==> config.mk <==
export PLATFORM = asap7
export DESIGN_NAME = puf_challenge_sequencer_flat
export DESIGN_NICKNAME = d
export VERILOG_FILES = /design/src/rtl/puf_challenge_sequencer_if.sv /design/src/rtl/puf_challenge_sequencer.sv /design/src/flat_wrapper.sv
export SDC_FILE = /design/constraint.sdc
export NUM_CORES = 1
export LEC_CHECK = 0
export BUFFER_PORTS_ARGS = -buffer_cell BUFx4_ASAP7_75t_R
export CELL_PAD_IN_SITES_DETAIL_PLACEMENT = 0
export CELL_PAD_IN_SITES_GLOBAL_PLACEMENT = 1
export CORE_MARGIN = 1
export CORE_UTILIZATION = 47
export CORNER = TC
export DETAILED_ROUTE_END_ITERATION = 16
export PLACE_DENSITY = 0.85
export SLEW_MARGIN = 40
export SYNTH_ARGS = -nofsm -noshare
export SYNTH_HDL_FRONTEND = slang
export SYNTH_SLANG_ARGS = --single-unit
export TNS_END_PERCENT = 20
==> constraint.sdc <==
# times in ps, capacitances in fF
create_clock -name clk -period 374 [get_ports clk]
set_input_delay 18.7 -clock clk [delete_from_list [all_inputs] [get_ports clk]]
set_output_delay 18.7 -clock clk [all_outputs]
set_load 5 [all_outputs]
==> src/rtl/puf_challenge_sequencer_if.sv <==
// ---------------------------------------------------------------------------
// puf_challenge_sequencer_if
// Result handshake between the PUF challenge sequencer and the host.
//   resp_valid      sequencer -> host  result available
//   resp_ready      host -> sequencer  host accepts result
//   resp_challenge  sequencer -> host  challenge that produced the result
//   resp_data       sequencer -> host  majority-voted response
//   resp_unstable   sequencer -> host  per-bit instability flags
// master: the sequencer side, slave: the host side.
// ---------------------------------------------------------------------------
interface puf_challenge_sequencer_if;
   logic       resp_valid;
   logic       resp_ready;
   logic [7:0] resp_challenge;
   logic [7:0] resp_data;
   logic [7:0] resp_unstable;

   modport master (
      output resp_valid,
      output resp_challenge,
      output resp_data,
      output resp_unstable,
      input  resp_ready
   );

   modport slave (
      input  resp_valid,
      input  resp_challenge,
      input  resp_data,
      input  resp_unstable,
      output resp_ready
   );
endinterface

==> src/rtl/puf_challenge_sequencer.sv <==
// ---------------------------------------------------------------------------
// puf_challenge_sequencer
// Drives an 8-bit arbiter PUF array. Each measurement applies an LFSR
// generated challenge, fires NUM_SAMPLES excitation pulses, samples the
// (synchronized) response after each pulse, then majority-votes every bit
// and flags bits that did not agree on every sample.
//
// Ports:
//   clk            single clock
//   rst            synchronous, active-high reset
//   start          begin one measurement (only honoured in IDLE)
//   continuous     at handshake, 1 = start the next challenge immediately
//   load_seed      load seed into the LFSR (only honoured in IDLE)
//   seed           LFSR seed; 0 is replaced by 8'h01
//   puf_challenge  registered challenge to the PUF array
//   puf_pulse      registered excitation pulse to the PUF delay lines
//   puf_response   PUF response, asynchronous to clk
//   busy           high in every state except IDLE
//   resp           result handshake (master side of the interface)
// ---------------------------------------------------------------------------
module puf_challenge_sequencer #(
   parameter int NUM_SAMPLES   = 7,
   parameter int SETTLE_CYCLES = 4,
   parameter int PULSE_CYCLES  = 2
) (
   input  logic                              clk,
   input  logic                              rst,
   input  logic                              start,
   input  logic                              continuous,
   input  logic                              load_seed,
   input  logic [7:0]                        seed,
   output logic [7:0]                        puf_challenge,
   output logic                              puf_pulse,
   input  logic [7:0]                        puf_response,
   output logic                              busy,
   puf_challenge_sequencer_if.master         resp
);

   typedef enum logic [2:0] {
      IDLE,
      APPLY,
      PULSE,
      WAIT,
      SAMPLE,
      DONE
   } state_t;

   state_t     state;
   logic [7:0] lfsr;
   logic [7:0] phase_cnt;
   logic [3:0] sample_cnt;
   logic [3:0] ones [0:7];
   logic [7:0] sync1;
   logic [7:0] sync2;
   logic [7:0] vote_data;
   logic [7:0] vote_unstable;

   // Galois LFSR step, right shift with tap mask 8'hB8.
   function automatic logic [7:0] lfsr_next(input logic [7:0] value);
      return (value >> 1) ^ (value[0] ? 8'hB8 : 8'h00);
   endfunction

   // The PUF response is asynchronous; two flops before anything looks at it.
   always_ff @(posedge clk) begin
      if (rst) begin
         sync1 <= 8'h00;
         sync2 <= 8'h00;
      end else begin
         sync1 <= puf_response;
         sync2 <= sync1;
      end
   end

   // Majority vote and instability flags from the completed ones-counters.
   // With a single sample every count is 0 or NUM_SAMPLES, so nothing is
   // ever flagged unstable.
   always_comb begin
      vote_data     = 8'h00;
      vote_unstable = 8'h00;
      for (int i = 0; i < 8; i++) begin
         vote_data[i]     = (ones[i] > 4'(NUM_SAMPLES / 2));
         vote_unstable[i] = (ones[i] != 4'd0) && (ones[i] != 4'(NUM_SAMPLES));
      end
   end

   assign busy = (state != IDLE);

   // Measurement sequencer. DONE spends its first cycle latching the vote
   // (resp_valid still low), then holds the result until the host takes it.
   // The LFSR only moves on a completed transfer, so back-pressure never
   // skips a challenge.
   always_ff @(posedge clk) begin
      if (rst) begin
         state               <= IDLE;
         lfsr                <= 8'h01;
         puf_challenge       <= 8'h00;
         puf_pulse           <= 1'b0;
         phase_cnt           <= 8'h00;
         sample_cnt          <= 4'h0;
         resp.resp_valid     <= 1'b0;
         resp.resp_data      <= 8'h00;
         resp.resp_challenge <= 8'h00;
         resp.resp_unstable  <= 8'h00;
         for (int i = 0; i < 8; i++) begin
            ones[i] <= 4'h0;
         end
      end else begin
         case (state)
            IDLE: begin
               puf_pulse <= 1'b0;
               if (load_seed) begin
                  lfsr <= (seed == 8'h00) ? 8'h01 : seed;
               end else if (start) begin
                  state         <= APPLY;
                  puf_challenge <= lfsr;
                  phase_cnt     <= 8'h00;
                  sample_cnt    <= 4'h0;
                  for (int i = 0; i < 8; i++) begin
                     ones[i] <= 4'h0;
                  end
               end
            end

            APPLY: begin
               if (phase_cnt == 8'(SETTLE_CYCLES - 1)) begin
                  phase_cnt <= 8'h00;
                  puf_pulse <= 1'b1;
                  state     <= PULSE;
               end else begin
                  phase_cnt <= phase_cnt + 8'h01;
               end
            end

            PULSE: begin
               if (phase_cnt == 8'(PULSE_CYCLES - 1)) begin
                  phase_cnt <= 8'h00;
                  puf_pulse <= 1'b0;
                  state     <= WAIT;
               end else begin
                  phase_cnt <= phase_cnt + 8'h01;
               end
            end

            // Two extra cycles let the response cross the synchronizer.
            WAIT: begin
               if (phase_cnt == 8'(SETTLE_CYCLES + 1)) begin
                  phase_cnt <= 8'h00;
                  state     <= SAMPLE;
               end else begin
                  phase_cnt <= phase_cnt + 8'h01;
               end
            end

            SAMPLE: begin
               for (int i = 0; i < 8; i++) begin
                  ones[i] <= ones[i] + {3'b000, sync2[i]};
               end
               sample_cnt <= sample_cnt + 4'h1;
               if (sample_cnt == 4'(NUM_SAMPLES - 1)) begin
                  state <= DONE;
               end else begin
                  puf_pulse <= 1'b1;
                  state     <= PULSE;
               end
            end

            DONE: begin
               if (!resp.resp_valid) begin
                  resp.resp_valid     <= 1'b1;
                  resp.resp_data      <= vote_data;
                  resp.resp_unstable  <= vote_unstable;
                  resp.resp_challenge <= puf_challenge;
               end else if (resp.resp_ready) begin
                  resp.resp_valid <= 1'b0;
                  lfsr            <= lfsr_next(lfsr);
                  if (continuous) begin
                     state         <= APPLY;
                     puf_challenge <= lfsr_next(lfsr);
                     phase_cnt     <= 8'h00;
                     sample_cnt    <= 4'h0;
                     for (int i = 0; i < 8; i++) begin
                        ones[i] <= 4'h0;
                     end
                  end else begin
                     state <= IDLE;
                  end
               end
            end

            default: begin
               state     <= IDLE;
               puf_pulse <= 1'b0;
            end
         endcase
      end
   end

endmodule

==> src/flat_wrapper.sv <==
// flat-port wrapper written by rule: the top's interface ports become plain ports
module puf_challenge_sequencer_flat 
#(
   parameter int NUM_SAMPLES   = 7,
   parameter int SETTLE_CYCLES = 4,
   parameter int PULSE_CYCLES  = 2
)
  (clk, rst, start, continuous, load_seed, seed, puf_challenge, puf_pulse, puf_response, busy, resp_resp_valid, resp_resp_challenge, resp_resp_data, resp_resp_unstable, resp_resp_ready);
  puf_challenge_sequencer_if resp_i ();
  input  logic clk;
  input  logic rst;
  input  logic start;
  input  logic continuous;
  input  logic load_seed;
  input  logic [7:0] seed;
  output logic [7:0] puf_challenge;
  output logic puf_pulse;
  input  logic [7:0] puf_response;
  output logic busy;
  output wire logic [$bits(resp_i.resp_valid)-1:0] resp_resp_valid;
  output wire logic [$bits(resp_i.resp_challenge)-1:0] resp_resp_challenge;
  output wire logic [$bits(resp_i.resp_data)-1:0] resp_resp_data;
  output wire logic [$bits(resp_i.resp_unstable)-1:0] resp_resp_unstable;
  input wire logic [$bits(resp_i.resp_ready)-1:0] resp_resp_ready;
  assign resp_resp_valid = resp_i.resp_valid;
  assign resp_resp_challenge = resp_i.resp_challenge;
  assign resp_resp_data = resp_i.resp_data;
  assign resp_resp_unstable = resp_i.resp_unstable;
  assign resp_i.resp_ready = resp_resp_ready;
  puf_challenge_sequencer #(.NUM_SAMPLES(NUM_SAMPLES), .SETTLE_CYCLES(SETTLE_CYCLES), .PULSE_CYCLES(PULSE_CYCLES)) u_core (.clk(clk), .rst(rst), .start(start), .continuous(continuous), .load_seed(load_seed), .seed(seed), .puf_challenge(puf_challenge), .puf_pulse(puf_pulse), .puf_response(puf_response), .busy(busy), .resp(resp_i));
endmodule
======== Word-level counts from Yosys, hierarchy flattened ========
Memory sizes are Yosys's and may differ from the RTL's.
Index checks and enable logic that the tools add are counted.
word-level totals
  memory bits (writable) .................. 32
  memory bits (read-only) ................. 0
  memories ................................ 1
  bits in registers ....................... 73
  output and inout bits ................... 35
  bits in latches ......................... 0
operators by class
  bitwise operators ....................... 27
  mux-type cells .......................... 83
  equal/unequal tests ..................... 27
  multiply operators ...................... 0
  shift-type cells ........................ 0
  $add $sub $neg .......................... 10
  order comparisons ....................... 8
  reductions and logical operators ........ 30
  divide/modulo/power cells ............... 0
memories
  name         words  width  rd ports  clocked after memory_dff  wr ports  RTL line                       source
  u_core.ones  8      4      8         0                         8         puf_challenge_sequencer.sv:52  logic [3:0] ones [0:7];
operators by type and width
  cell                 number
  $mux 8               18
  $mux 4               29
  $pmux 8 s5           1
  $add 4x1->4          8
  $gt 4x2->1 const B   8
  $ne 4x3->1 const B   8
  $pmux 8 s2           2
  $reduce_bool 4->1    8
  $mux 3               8
  $or 1x1->1           24
  $mux 1               22
  $pmux 3 s6           1
  $reduce_and 6->1     3
  $ne 2x2->1 const B   6
  $pmux 4 s3           1
  $add 8x1->8 const B  1
  $eq 8x1->1 const B   1
  $eq 8x2->1 const B   1
  $eq 8x3->1 const B   1
  $logic_and 1x1->1    8
  $logic_not 8->1      1
  $ne 2x1->1 const B   4
  $reduce_and 4->1     2
  $xor 7x8->8          1
  14 further kinds     18

======== Longest topological paths before layout ========
Gate-level depths: netlist of the first run.
  word-level depth ........................ 8
  gate-level depth with buffers ........... 8
  gate-level depth less buffers ........... 5

======== Worst setup path after synthesis of the first run ========
No wires, ideal clock.
  path kind ............................... reg-to-reg
  start point ............................. reg u_core.resp.resp_valid (netlist name)
  end point ............................... mem u_core.ones[7][3], in the netlist u_core.ones[1][15]
  clock period less this slack ............ 269.7 ps
  data arrival time ....................... 264.7 ps
  setup slack ............................. 104.3 ps
  stages on the path, launching flop included .. 7
  path through ............................ DFFHQNx1 INVx2 AND5x2 AOI221x1 BUFx6f OR3x1 AND2x4
RTL lines
  what              RTL line
  end: declaration  puf_challenge_sequencer.sv:52

======== Worst setup path after layout of the first run ========
  start point ............................. reg u_core.state[1]
  end point ............................... reg u_core.lfsr[2]
between the ends
  word-level cells in the longest chain between the ends .. 3
ends and longest elaborated chain
  what                                           RTL line                        source
  start: declaration                             puf_challenge_sequencer.sv:48   state_t state;
  start signal: assignment                       puf_challenge_sequencer.sv:94   state <= IDLE;
  start signal: assignment                       puf_challenge_sequencer.sv:114  state <= APPLY;
  start signal: assignment                       puf_challenge_sequencer.sv:128  state <= PULSE;
  $eq 3x3->1 or $logic_not 3->1 (tied branches)  puf_challenge_sequencer.sv:108  case (state)
  $ne 2x1->1 (no line) (tied with other cells)   --
  $reduce_and 4->1 (no line)                     --
  end signal: assignment                         puf_challenge_sequencer.sv:112  lfsr <= (seed == 8'h00) ? 8'h01 : seed;
  end signal: assignment                         puf_challenge_sequencer.sv:175  lfsr <= lfsr_next(lfsr);
  end: declaration                               puf_challenge_sequencer.sv:49   logic [7:0] lfsr;
Parallel ways exist; a longest one is shown, timed or not.
A chain may end at the register's enable or synchronous reset.

==> results.cfg, run 1 <==
[logic_synthesis]
ys_seq_area_share_pct = 39.9
yosysTopAreaCellShare_pct = 39.9
syn-cell-area_um2 = 76.7
synth_most_common_cell = DFFHQNx1
synth_cell_types = 37
ys_top_cells_by_area = DFFHQNx1, AO21x1, AOI211x1
yosysTopAreaCell = DFFHQNx1
synth_common_cells = DFFHQNx1, INVx1, AO21x1
synthArstFlopShare_pct = 0
synthCells = 590
synth_area_per_cell_um2 = 0.130
yosysWarnings = 1
synth-main-ff-cell = DFFHQNx1
ys_seq_elements = 105
synth_fp_nets = 612

[placed_design]
place_congestion = 0.535
dp_hpwl_um = 965
pre_cts_ws_ps = 46.3
io_buffers = 56
dp_cells = 718

[grt]
grt_pass1_wl_um = 2300
grt_max_degree = 43
grt_remaining_overflow = 0
grtUsageTotal_pct = 8.16
grt_pass1_vias = 5058

[clock_tree]
cts_tree = done
path_clk_slew_ps = 31
ctsLongestPathBuffers = 2
clock_sinks = 105
postCtsSetupRepairBufs = 0
holdBufCountCts = 21
cts_made_buffers = 9
clk_latency_ps = 68
post_cts_resized = 0
clockRootBuffer = BUFx4
htreeDepth = 3

[power_and_ir_drop]
p_clk_share_pct = 22.6
netSwitchingPower_uw = 309
swShare_pct = 33.4
leakage_uw = 0.0829
power_density_nw_per_um2 = 10600
comb_power_share_pct = 32.2
p_seq_share_pct = 45.3
internal-power_uw = 616
ir_drop_uv = 3160

[routing]
drc_errors = 0
drt-total-wl_um = 1400
drt-m2-wl_um = 539
detail_route.wl_per_cell_um = 1.85
drtIter0Drc = 208
drtPass1Iterations = 4
wl_m3_um = 709
postRouteAntennaNets = 0
viasPerCell = 7.11
routed-wl-m4_um = 97
vias = 5365

[finish]
finalNetCount = 678
drive_gt1_share_pct = 32.7
areaGrowthSynthToFinish_pct = 13.4
n_fill_cell = 846
n_antenna_cell = 0
stdcell_count = 755

[run]
cap_violations = 0

[worst_setup_path]
reg2regPathDepth = 5
crit_fanout = 13
cp_data_required_time_ps = 426
critPathKind = flop to flop
slowest_delay_ps = 100
crit_slowest_cell = DFFHQNx1
cp.arrival_ps = 389
end_kind = flop
cp_cell_sequence = INVx1, OR3x1, OR2x2, OA211x2, AOI211x1
start_kind = flop

[timing]
setup_viol = 0
finalMaxSlewViolations = 0
fin_crit_ps = 336
rsz0062_at_grt = no
setup-tns-final_ps = 0
worst_slew_pin_slew_ps = 139
timing.fmax_mhz = 2970
finClkSkew_ps = 4.59
post-route-period-util_pct = 90.0
setup_ws_ps = 37.6
hold_violations = 0
slew_headroom_pct = 56.4

[floorplanning]
die_w_um = 14.8
row_count = 47
die-area_um2 = 218
die_h_um = 14.8
core_um2 = 162
io_pins = 57
start_util_pct = 47.4

[worst_hold_path]
min_path_type = input pin to flop
min_path_cells = 3

[status]
status = finished, final reports clean
## worst max-delay path: cells and delay by family, from the launching register on
| family | cells | cell delay (ps) |
|---|---|---|
| AOI/OAI and AO/OA | 2 | 53 |
| and+or+nand+nor | 2 | 108 |
| buffers and inverters | 1 | 57 |
| DFF | 1 | 100 |
## stage by stage
step	hold WS, ps	power, uW	util (%)	area, um2
after floorplan	24.7	684	-	76.7
final	1.05	925	53.8	87.0
after global placement	48.9	723	51.6	83.4
after global routing	0.186	954	53.8	87.0
after detailed placement	49.3	727	51.6	83.4
after CTS	1.68	927	53.8	87.0
## final timing paths
kind / to / slack, ps / startpoint
min reg2reg: u_core.sync2[1] / 45 / u_core.sync1[1]
max: u_core.lfsr[2] / 38 / u_core.state[1]
min: u_core.phase_cnt[4] / 1 / rst
max reg2reg: u_core.lfsr[2] / 38 / u_core.state[1]
## layout by cell type (no fill, tap or decap), drive strengths merged
cell / n
NAND3: 2
AND4: 6
OR5: 2
OR3: 35
AO21: 55
OA211: 37
AOI221: 1
XNOR2: 3
OR4: 9
AO31: 2
AND5: 2
AND2: 18
AO22: 1
XOR2: 2
OA21: 24
AND3: 31
OR2: 18
AO211: 1
AOI211: 26
NAND2: 24
NOR2: 20
OAI21: 25
INV: 84
AO221: 4
DFFHQN: 105
AO32: 8
NOR3: 1
AOI21: 14
BUF: 101
## per-layer routing
metal | part of all wire (%) | GRT usage (%) | up-vias
M3 | 51 | 17.0 | 231
M2 | 39 | 17.9 | 2888
M5 | 3.5 | 2.84 | 0
M7 | 0 | 0 | -
M1 | - | - | 2193
M4 | 6.9 | 1.92 | 53
M6 | 0 | 0 | 0
## power by group through the flow
stage	clock, uW	sequential [uW]	combinational, uW
floorplan	0	421	262
global placement	0	433	290
detailed placement	0	434	293
CTS	211	419	298
global route	220	422	312
finish	209	419	297
## registers in the layout (all words and copies together) (netlist names)
name	count
u_core.resp.resp_data	8
u_core.puf_pulse	1
u_core.ones	32
u_core.resp.resp_valid	1
u_core.sample_cnt	4
u_core.puf_challenge	8
u_core.sync1	8
u_core.phase_cnt	8
u_core.sync2	8
u_core.resp.resp_challenge	8
u_core.state	3
u_core.resp.resp_unstable	8
u_core.lfsr	8
## cell type report
type / instances / area (um2) / area share, %
Clock inverter: 4 / 0.365 / 0.419
Multi-Input combinational cell: 371 / 39.5 / 45.5
Sequential cell: 105 / 30.6 / 35.2
Timing Repair Buffer: 89 / 8.41 / 9.67
Inverter: 80 / 3.63 / 4.17
Clock buffer: 12 / 1.68 / 1.93
Tap cell: 94 / 2.74 / 3.15
## cells by family (layout without fill, tap and decap cells)
family          count (synthesis)  after routing  share of synthesized area, %
compound gates                198            198                          30.3
simple gates                  168            168                          20.2
buf+inv                       114            185                          8.53
flops                         105            105                          39.9
xor+xnor                        5              5                          1.05
Power figures use the tool's default switching activity.
==> run 2: changes to the inputs <==
CTS_BUF_LIST = BUFx16f_ASAP7_75t_R   (was default)
==> run 2 against run 1 <==
  * Worst setup slack improved by 2.5 ps
  * Core utilization increased by 0.43 points
  * Clock-buffer cell count shrank 2
  * First-iteration DRC count decreased by 4.8%
  * Power grew 13%
  * Largest cell class unchanged
  * Highest routed layer unchanged
==> results.cfg, run 2 (synthesis gave the netlist of run 1 again) <==
[status]
status = finished, final reports clean

[finish]
drive_gt1_share_pct = 31.3
regMostFlops = u_core.ones
n_fill_cell = 830
n_antenna_cell = 0
final_cell_mix = DFFHQNx1, INVx1, BUFx4
ff_latch_area_um2 = 30.6
multiInputGateArea_um2 = 39.5
utilization_pct = 54.2
largest_reg_flops = 32
areaGrowthSynthToFinish_pct = 14.3
final_cell_area_um2 = 87.7
finalNetCount = 665
final_common_cell = DFFHQNx1

[floorplanning]
die-area_um2 = 218
die_w_um = 14.8
io_pins = 57
row_count = 47
start_util_pct = 47.4
die_h_um = 14.8
core_um2 = 162

[routing]
drt-total-wl_um = 1400
postRouteAntennaNets = 0
drc_errors = 0
viasPerCell = 7.18
vias = 5329
drtPass1Iterations = 4
detail_route.wl_per_cell_um = 1.88
drtIter0Drc = 198

[timing]
timing.fmax_mhz = 2990
hold_violations = 0
setup-tns-final_ps = 0
setup_viol = 0
slew_headroom_pct = 56.6
finClkSkew_ps = 4.06
fin_crit_ps = 334
finalMaxSlewViolations = 0
worst_slew_pin_slew_ps = 139
post-route-period-util_pct = 89.3
rsz0062_at_grt = no

[clock_tree]
cts_made_buffers = 9
post_cts_resized = 0
clk_latency_ps = 49
path_clk_slew_ps = 14
postCtsSetupRepairBufs = 0
clockRootBuffer = BUFx16f
ctsLongestPathBuffers = 2
htreeDepth = 3
cts_tree = done
holdBufCountCts = 8
clock_sinks = 105

[placed_design]
postPlaceCellArea_um2 = 83.4
place_congestion = 0.535
io_buffers = 56
dp_hpwl_um = 965

[worst_setup_path]
cp_data_required_time_ps = 406
start_kind = flop
crit_slowest_cell = DFFHQNx1
crit_buf_inv = 1
critPathKind = flop to flop
slowest_delay_ps = 95
cp.arrival_ps = 366
end_kind = flop
crit_family = simple AND/OR/NAND/NOR gates
crit_fanout = 13
cp_cell_sequence = INVx1, OR3x1, OR2x2, OA211x2, AOI211x1

[power_and_ir_drop]
ir_drop_uv = 3370
power_density_nw_per_um2 = 11900
leakage_uw = 0.0850

[worst_hold_path]
min_path_type = input pin to flop

[run]
cap_violations = 0

[grt]
grtUsageTotal_pct = 8.10
grt_pass1_vias = 4973
grt_max_degree = 43
grt_remaining_overflow = 0
grt_pass1_wl_um = 2290
## run 2: cell count changes in the layout (fill, tap and decap cells not counted)
cell	previous run	this run
BUFx2	21	8
BUFx16f	0	10
BUFx4	65	56
INVx2	2	4
BUFx10	1	0
BUFx24	1	0
BUFx4f	1	0
## run 2: metal layers
layer	global-route usage [%]	wire, um	up-vias
M7	0	0	-
M3	16.7	705	218
M5	2.63	46	0
M1	-	-	2167
M2	18.0	548	2892
M6	0	0	0
M4	1.94	95	52
## run 2: final timing paths
path | endpoint | startpoint | slack [ps] | cells past startpoint
setup / recovery | u_core.lfsr[2] | u_core.state[1] | 40 | 5
hold / removal | u_core.phase_cnt[4] | rst | 10 | 2
setup reg to reg | u_core.lfsr[2] | u_core.state[1] | 40 | 5
hold reg to reg | u_core.sync2[1] | u_core.sync1[1] | 46 | 1
## run 2: cell type report
type	instances	area share, %
Inverter	80	4.14
Tap cell	94	3.13
Timing Repair Buffer	76	8.51
Clock buffer	10	3.66
Clock inverter	6	0.549
Sequential cell	105	34.9
Multi-Input combinational cell	371	45.1
## run 2: metrics by stage
step | hold slack, ps | setup WS [ps] | std cells | power, uW
global placement | 48.9 | 48.8 | 718 | 723
finish | 10.0 | 40.1 | 742 | 1050
floorplan | 24.7 | 104 | 590 | 684
global route | 12.1 | 31.0 | 742 | 1080
detailed placement | 49.3 | 46.3 | 718 | 727
CTS | 10.1 | 43.3 | 742 | 1050
## run 2: power breakdown
part	switching [uW]	internal, uW
Clock	136	191
Sequential	38.8	386
Combinational	153	142
==> run 3: changes to the inputs <==
CELL_PAD_IN_SITES_DETAIL_PLACEMENT = 1   (was 0)
TNS_END_PERCENT = default   (was 20)
==> run 3 against run 2 <==
  * Global-route usage is 0.69 points higher
  * Routed wire length up 8.5%
  * Critical path depth stayed put
  * Via count up 1.4%
  * Sequential cell count is the same
  * Core utilization down 0.072 points
  * Final cell count unchanged
  * Sequential power hardly changed
  * Combinational power barely moved
  * Clock power is 7.7% lower
==> results.cfg, run 3 (synthesis gave the netlist of run 1 again) <==
[status]
status = finished, final reports clean

[routing]
vias = 5403
detail_route.wl_per_cell_um = 2.04
drtIter0Drc = 130
drtPass1Iterations = 3
viasPerCell = 7.28
drt-total-wl_um = 1520
postRouteAntennaNets = 0
drc_errors = 0

[timing]
setup-tns-final_ps = 0
fin_crit_ps = 340
setup_ws_ps = 34.4
setup_viol = 0
rsz0062_at_grt = no
hold_ws_ps = 9.02
slew_headroom_pct = 55.8
post-route-period-util_pct = 90.8
finClkSkew_ps = 3.92
hold_violations = 0
finalMaxSlewViolations = 0
worst_slew_pin_slew_ps = 141
timing.fmax_mhz = 2940

[finish]
regMostFlops = u_core.ones
areaGrowthSynthToFinish_pct = 14.2
final_cell_mix = DFFHQNx1, INVx1, BUFx4
largest_reg_flops = 32
n_antenna_cell = 0
final_common_cell = DFFHQNx1
finalNetCount = 665
n_fill_cell = 1107
drive_gt1_share_pct = 31.3
utilization_pct = 54.1

[floorplanning]
start_util_pct = 47.4
die_h_um = 14.8
row_count = 47
core_um2 = 162
die_w_um = 14.8
die-area_um2 = 218
io_pins = 57

[placed_design]
dp_hpwl_um = 1050
io_buffers = 56
pre_cts_ws_ps = 45.1
place_congestion = 0.535

[clock_tree]
ctsLongestPathBuffers = 2
clock_sinks = 105
clk_latency_ps = 49
clockRootBuffer = BUFx16f
cts_tree = done
postCtsSetupRepairBufs = 0
cts_made_buffers = 9
post_cts_resized = 0
htreeDepth = 3
holdBufCountCts = 8
path_clk_slew_ps = 13

[worst_setup_path]
start_kind = flop
cp_data_required_time_ps = 404
reg2regPathDepth = 5
cp.arrival_ps = 370
critPathKind = flop to flop
crit_fanout = 13
end_kind = flop

[grt]
grt_pass1_wl_um = 2480
grt_max_degree = 43
grtUsageTotal_pct = 8.79
grt_pass1_vias = 5381
grt_remaining_overflow = 0

[power_and_ir_drop]
p_seq_share_pct = 41.6
internal-power_uw = 700
leakage_uw = 0.0845
p_clk_share_pct = 29.4
netSwitchingPower_uw = 324
comb_power_share_pct = 29.1
power_density_nw_per_um2 = 11700
swShare_pct = 31.7
ir_drop_uv = 3350

[run]
cap_violations = 0

[worst_hold_path]
min_path_type = input pin to flop
min_path_cells = 2
## run 3: cell types whose count changed in the layout (fill, tap and decap cells not counted)
cell / delta
BUFx16f: -1
CKINVDCx5p33: +1
INVx2: +3
INVx3: -1
INVx5: -1
INVx6: -1
## run 3: final timing paths
check                  start             endpoint  slack, ps
min                      rst  u_core.phase_cnt[4]          9
min reg2reg  u_core.sync1[1]      u_core.sync2[1]         47
max reg2reg  u_core.state[1]       u_core.lfsr[2]         34
max          u_core.state[1]       u_core.lfsr[2]         34
## run 3: metrics by stage
stage	cells	power, uW	instance area, um2
detailed placement	718	729	83.4
global route	742	1060	87.6
global placement	718	723	83.4
floorplan	590	684	76.7
CTS	742	1030	87.6
finish	742	1020	87.6
## run 3: routing by layer
metal / track usage, % / vias to the layer above / routed length (um)
M1: - / 2167 / -
M2: 18.3 / 2974 / 571
M3: 19.3 / 206 / 802
M4: 2.01 / 56 / 95
M5: 2.86 / 0 / 47
M6: 0 / 0 / 0
M7: 0 / - / 0
## run 3: worst max-delay path, cell delays in order, from the launching register on
cell and delay [ps]:
DFFHQNx1 95, INVx1 58, OR3x1 71, OR2x2 40, OA211x2 38, AOI211x1 15
## run 3: power by group through the flow
| stage | Combinational (uW) | Sequential [uW] | Clock (uW) |
|---|---|---|---|
| 3_3_place_gp | 290 | 433 | 0 |
| 2_1_floorplan | 262 | 421 | 0 |
| 4_1_cts | 298 | 426 | 304 |
| 3_5_place_dp | 295 | 434 | 0 |
| 5_1_grt | 313 | 428 | 315 |
| 6_report | 298 | 426 | 301 |
## run 3: cell type report
| cell class | instances | area, um2 | share of cell area, % |
|---|---|---|---|
| tap | 94 | 2.74 | 3.13 |
| clock inverter | 7 | 0.685 | 0.783 |
| multi-input combinational | 371 | 39.5 | 45.2 |
| sequential | 105 | 30.6 | 35.0 |
| clock buffer | 9 | 2.89 | 3.30 |
| inverter | 80 | 3.63 | 4.15 |
| timing repair buffer | 76 | 7.46 | 8.52 |
